`src/rtl/stall_replay_buffer_if.sv`:
```
// Handshake/data bundle between a fixed-latency source, the stall replay
// buffer and the consumer stage.
//   stall     : consumer not accepting this cycle (no request issued)
//   flush     : discard all in-flight and buffered responses
//   in        : source response data, lane c at [c*WIDTH +: WIDTH]
//   issue     : a request is issued this cycle
//   out       : data presented to the consumer
//   out_valid : out carries a tracked response consumed this cycle
//   count     : number of buffered entries (shared by all lanes)
// Modports: slave = the buffer, master = the environment driving it.
interface stall_replay_buffer_if #(
    parameter int WIDTH    = 32,
    parameter int CHANNELS = 1,
    parameter int LATENCY  = 1
);
    localparam int COUNT_W = $clog2(LATENCY + 1);

    logic                        stall;
    logic                        flush;
    logic [CHANNELS*WIDTH-1:0]   in;
    logic                        issue;
    logic [CHANNELS*WIDTH-1:0]   out;
    logic                        out_valid;
    logic [COUNT_W-1:0]          count;

    modport master (
        output stall, flush, in,
        input  issue, out, out_valid, count
    );

    modport slave (
        input  stall, flush, in,
        output issue, out, out_valid, count
    );
endinterface

```
`src/rtl/stall_replay_buffer.sv`:
```
// Hold-and-replay buffer between a fixed-latency source that cannot be
// frozen and a consumer stage that may stall. Responses that land while
// the consumer is stalled are captured (up to LATENCY per lane) and
// replayed oldest-first once the stall releases; with nothing buffered the
// source data bypasses straight to the consumer.
// Ports:
//   clk   : clock, all state updates on posedge
//   reset : synchronous, active-high
//   bus   : stall_replay_buffer_if.slave (stall, flush, in, issue, out,
//           out_valid, count)
module stall_replay_buffer #(
    parameter int WIDTH    = 32,
    parameter int CHANNELS = 1,
    parameter int LATENCY  = 1
) (
    input logic                  clk,
    input logic                  reset,
    stall_replay_buffer_if.slave bus
);
    localparam int COUNT_W = $clog2(LATENCY + 1);
    localparam int PTR_W   = (LATENCY > 1) ? $clog2(LATENCY) : 1;
    localparam int BUS_W   = CHANNELS * WIDTH;

    // trk[i] set: a request issued i+1 cycles ago is still in flight.
    logic [LATENCY-1:0] trk;
    // All lanes share pointers, so each entry holds the full multi-lane word.
    logic [BUS_W-1:0]   mem [LATENCY];
    logic [PTR_W-1:0]   rd_ptr;
    logic [PTR_W-1:0]   wr_ptr;
    logic [COUNT_W-1:0] count_q;

    logic arrive;
    logic buffered;
    logic run;
    logic push;
    logic pop;

    function automatic logic [PTR_W-1:0] ptr_inc(input logic [PTR_W-1:0] p);
        return (p == PTR_W'(LATENCY - 1)) ? '0 : p + 1'b1;
    endfunction

    always_comb begin
        arrive   = trk[LATENCY-1];
        buffered = (count_q != '0);
        run      = !reset && !bus.flush;
        // An arrival is buffered when stalled, or when older entries must
        // drain first; with an empty buffer it bypasses instead.
        push     = run && arrive && (bus.stall || buffered);
        pop      = run && !bus.stall && buffered;

        bus.issue     = !bus.stall && !reset;
        bus.out_valid = run && !bus.stall && (buffered || arrive);
        bus.out       = (buffered && !reset) ? mem[rd_ptr] : bus.in;
        bus.count     = count_q;
    end

    always_ff @(posedge clk) begin
        if (reset) begin
            trk <= '0;
        end else if (bus.flush) begin
            // Everything in flight is discarded except a request issued
            // in the flush cycle itself.
            trk <= LATENCY'(bus.issue);
        end else begin
            trk <= (trk << 1) | LATENCY'(bus.issue);
        end
    end

    always_ff @(posedge clk) begin
        if (reset || bus.flush) begin
            count_q <= '0;
            rd_ptr  <= '0;
            wr_ptr  <= '0;
        end else begin
            if (push) begin
                wr_ptr <= ptr_inc(wr_ptr);
            end
            if (pop) begin
                rd_ptr <= ptr_inc(rd_ptr);
            end
            if (push && !pop) begin
                count_q <= count_q + 1'b1;
            end else if (pop && !push) begin
                count_q <= count_q - 1'b1;
            end
        end
    end

    always_ff @(posedge clk) begin
        if (push) begin
            mem[wr_ptr] <= bus.in;
        end
    end
endmodule

```
`src/flat_wrapper.sv`:
```
// flat-port wrapper written by rule: the top's interface ports become plain ports
module stall_replay_buffer_flat 
#(
    parameter int WIDTH    = 32,
    parameter int CHANNELS = 1,
    parameter int LATENCY  = 1
)
  (clk, reset, bus_stall, bus_flush, bus_in, bus_issue, bus_out, bus_out_valid, bus_count);
  stall_replay_buffer_if #(.WIDTH(WIDTH), .CHANNELS(CHANNELS), .LATENCY(LATENCY)) bus_i ();
  input logic clk;
  input logic reset;
  input wire logic [$bits(bus_i.stall)-1:0] bus_stall;
  input wire logic [$bits(bus_i.flush)-1:0] bus_flush;
  input wire logic [$bits(bus_i.in)-1:0] bus_in;
  output wire logic [$bits(bus_i.issue)-1:0] bus_issue;
  output wire logic [$bits(bus_i.out)-1:0] bus_out;
  output wire logic [$bits(bus_i.out_valid)-1:0] bus_out_valid;
  output wire logic [$bits(bus_i.count)-1:0] bus_count;
  assign bus_i.stall = bus_stall;
  assign bus_i.flush = bus_flush;
  assign bus_i.in = bus_in;
  assign bus_issue = bus_i.issue;
  assign bus_out = bus_i.out;
  assign bus_out_valid = bus_i.out_valid;
  assign bus_count = bus_i.count;
  stall_replay_buffer #(.WIDTH(WIDTH), .CHANNELS(CHANNELS), .LATENCY(LATENCY)) u_core (.clk(clk), .reset(reset), .bus(bus_i));
endmodule
```
`config.mk`:
```
export PLATFORM = ihp-sg13g2
export DESIGN_NAME = stall_replay_buffer_flat
export DESIGN_NICKNAME = d
export VERILOG_FILES = /design/src/rtl/stall_replay_buffer_if.sv /design/src/rtl/stall_replay_buffer.sv /design/src/flat_wrapper.sv
export SDC_FILE = /design/constraint.sdc
export NUM_CORES = 1
export LEC_CHECK = 0
export BUFFER_PORTS_ARGS = -buffer_cell sg13g2_buf_2
export CORE_MARGIN = 20
export CORE_UTILIZATION = 45
export CTS_CLUSTER_SIZE = 8
export DETAILED_ROUTE_END_ITERATION = 8
export PLACE_DENSITY = 0.77
export SLEW_MARGIN = 15
export SYNTH_ARGS = -nofsm -noshare
export SYNTH_HDL_FRONTEND = slang
export SYNTH_SLANG_ARGS = --single-unit
```
`constraint.sdc`:
```
create_clock -name clk -period 0.84 [get_ports clk]
set_input_delay 0.042 -clock clk [delete_from_list [all_inputs] [get_ports clk]]
set_output_delay 0.042 -clock clk [all_outputs]
set_load 0.005 [all_outputs]
```
==> load_flow_metrics.sql <==
INSERT INTO impl_metrics (metric_group, metric, value, unit) VALUES
('route', 'detail_route.vias_per_cell', '4.60', ''),
('synth', 'synth_sequential_area_ratio', '52.1', '%'),
('sta', 'timing.clock.skew', '0.00276', 'ns'),
('route', 'totalWireLength', '5.93', 'mm'),
('sta', 'worst_slack', '-0.191', 'ns'),
('synth', 'post_synthesis_instance_total', '119', ''),
('sta', 'final-hold-violation-count', '0', ''),
('die', 'rows', '21', ''),
('worst_setup_path', 'crit_path_end_kind', 'output port', ''),
('power', 'power.total', '4030', 'µW'),
('power', 'p_leak', '0.174', 'µW'),
('status', 'run_status', 'finished with violations', ''),
('clocking', 'clock_transition_at_the_registers_of_the_reported_paths', '0.04', 'ns'),
('synth', 'synthesis.area', '3200', 'µm²'),
('final_layout', 'final_layout_size_suffix_gt1_share', '38.8', '%'),
('placement', 'preCtsSetupSlack', '-0.0321', 'ns'),
('synth', 'synth_top_area_share', '52.1', '%'),
('sta', 'finalMaxSlewViolations', '0', ''),
('clocking', 'cts_made_buffers', '9', ''),
('clocking', 'clock_latency', '0.22', 'ns'),
('route', 'drtIter0Drc', '42', ''),
('placement', 'io_buffer_count', '70', ''),
('die', 'die_height', '124', 'µm'),
('die', 'well_tap_count', '0', ''),
('die', 'die_area', '15400', 'µm²'),
('power', 'power-per-cell-area', '899', 'nW/µm²'),
('run', 'drv.max_cap_violation_count', '0', ''),
('die', 'initial_standard_cell_utilization_of_the_core', '47.9', '%'),
('power', 'peakVddDrop', '0.00756', 'V'),
('global_routing', 'grt_pass1_wl', '9.01', 'mm'),
('sta', 'timing.final.crit_share', '123', '%'),
('route', 'post_detailed_route_count_of_antenna_violating_nets', '0', ''),
('worst_setup_path', 'worst_ep_arrival_time', '0.99', 'ns'),
('clocking', 'cts-root-buf', 'sg13g2_buf_4', ''),
('final_layout', 'num_antenna_cells', '0', ''),
('synth', 'synth_area_per_cell', '26.9', 'µm²'),
('route', 'wl_per_cell', '23.0', 'µm'),
('route', 'dr_total_vias', '1187', ''),
('sta', 'timing.final.crit_period', '1.03', 'ns'),
('sta', 'number_of_max_fanout_violations_in_the_final_report', '0', ''),
('worst_setup_path', 'crit_required', '0.80', 'ns'),
('global_routing', 'grt_remaining_overflow', '0', ''),
('route', 'dr.pass1.iters', '4', ''),
('global_routing', 'groute.usage.overall', '5.49', '%'),
('status', 'failed_checks', 'negative setup slack', ''),
('die', 'ios', '71', ''),
('sta', 'worstMarginPinSlew', '0.117', 'ns'),
('worst_setup_path', 'crit_path_max_fanout', '8', ''),
('sta', 'fmax', '0.970', 'GHz'),
('clocking', 'htree_levels', '3', ''),
('synth', 'yosysTopAreaCell', 'sg13g2_dfrbpq_1', ''),
('final_layout', 'layout.core_utilization', '67.3', '%'),
('placement', 'finalWeightedCongestion', '0.555', ''),
('die', 'fp.dieW', '124', 'µm'),
('final_layout', 'num-nets-final', '290', ''),
('placement', 'placedCellCount', '230', ''),
('die', 'core', '6670', 'µm²'),
('synth', 'synth_top_cells_by_area', 'sg13g2_dfrbpq_1 (52%), sg13g2_mux2_1 (36%), sg13g2_buf_16 (4.3%)', ''),
('clocking', 'cts-root-to-sink-buffers', '2', ''),
('clocking', 'clkSinkCount', '34', ''),
('sta', 'rsz0062_at_grt', 'true', ''),
('synth', 'synthDistinctLibCells', '15', ''),
('global_routing', 'first_global_vias', '1338', ''),
('final_layout', 'area_growth_syn_to_layout', '40.5', '%'),
('global_routing', 'initial_antenna_violation_count', '0', ''),
('route', 'drc', '0', ''),
('global_routing', 'grt_max_degree', '9', ''),
('clocking', 'cts_tree', 'done', ''),
('synth', 'postSynthRegisterBits', '34', ''),
('synth', 'yosysWarningCount', '1', ''),
('worst_setup_path', 'r2r_slack', '-0.11', 'ns'),
('sta', 'max_slew_margin', '95.3', '%'),
('worst_setup_path', 'worstSetupPathType', 'flip-flop to output port', ''),
('worst_hold_path', 'classification_of_the_worst_slack_hold_path', 'input port to flip-flop', ''),
('sta', 'setup_viol_count_final', '64', ''),
('worst_setup_path', 'worst_setup_path_start_kind', 'flip-flop', ''),
('placement', 'place_hpwl', '4.68', 'mm'),
('final_layout', 'final_cells', '258', '');
cells in the mapped netlist:
cell	number
sg13g2_nor2b_1	2
sg13g2_nor2_2	1
sg13g2_mux2_1	63
sg13g2_buf_16	3
sg13g2_o21ai_1	1
sg13g2_xnor2_1	1
sg13g2_tiehi	1
sg13g2_nand3_1	1
sg13g2_nor2_1	3
sg13g2_nand2_1	1
sg13g2_or2_1	1
sg13g2_dfrbpq_1	34
sg13g2_mux2_2	2
sg13g2_buf_2	1
sg13g2_buf_8	4
registers in the layout (all words and copies together), names as in the netlist:
| name | count |
|---|---|
| u_core.bus.count | 1 |
| u_core.arrive | 1 |
| u_core.mem | 32 |
area by class of cell:
type / count / area (µm²)
tie cells: 34 / 247
clock buffers: 9 / 131
multi-input cells: 76 / 1290
repair buffers: 99 / 1120
clock inverters: 6 / 32.7
fillers: 313 / 2180
flip-flops and latches: 34 / 1670
final timing paths:
path | depth (start not counted) | endpoint | from
setup reg to reg | 6 | u_core.mem[0][8] | u_core.bus.count
hold reg to reg | 1 | u_core.mem[0][16] | u_core.mem[0][16]
setup / recovery | 5 | bus_out[16] | u_core.bus.count
hold / removal | 2 | u_core.mem[0][13] | bus_in[13]
report_power, final:
group	total (µW)	switching, µW	internal, µW
Clock	783	370	413
Combinational	485	151	334
Sequential	2770	115	2650
Total	4030	635	3400
stage by stage:
step	area [µm²]	hold WS, ns	TNS [ns]
finish	4490	0.0200	-8.47
global route	4490	0.00212	-11.85
CTS	4420	0.00691	-8.10
detailed placement	4050	0.197	-0.730
global placement	4050	0.199	-0.157
floorplan	3430	0.0949	0
cell families (layout without fill, tap and decap cells):
| kind of cell | after synthesis | count (layout) | synth area share (%) |
|---|---|---|---|
| flops | 34 | 34 | 52.1 |
| other cells | 1 | 34 | 0.227 |
| xor+xnor | 1 | 1 | 0.454 |
| compound gates | 1 | 1 | 0.284 |
| buf+inv | 8 | 114 | 7.50 |
| simple gates | 9 | 9 | 2.39 |
| mux | 65 | 65 | 37.0 |
per-layer routing:
layer / wire (µm) / vias up / track usage, %
Metal5: 0 / - / 0
Metal2: 3510 / 492 / 14.7
Metal3: 2400 / 4 / 8.11
Metal1: - / 691 / -
Metal4: 32 / 0 / 0
critical path, cell delays in order (launching register included):
cell	delay, ns
sg13g2_dfrbpq_2	0.19
sg13g2_nor2b_2	0.15
sg13g2_buf_8	0.11
sg13g2_buf_8	0.08
sg13g2_mux2_1	0.16
sg13g2_buf_2	0.08
repair_timing:
action / CTS / global route
pin swaps: 2 / 2
hold buffers: 1 / 2
hold endpoints to repair: 1 / 2
endpoints found under the setup margin: 60 / 65
setup buffers: 8 / 2
gates resized for setup: 13 / 4
cell usage in the layout, fill, tap and decap left out, types with 2 or more instances in the layout:
cell type	count
sg13g2_buf_4	10
sg13g2_inv_1	6
sg13g2_tiehi	34
sg13g2_nor2_1	3
sg13g2_dlygate4sd3_1	3
sg13g2_dfrbpq_1	33
sg13g2_buf_16	2
sg13g2_mux2_2	2
sg13g2_buf_8	10
sg13g2_mux2_1	63
sg13g2_buf_2	73
sg13g2_buf_1	10
Note: power is estimated with default switching activity, not from simulation.
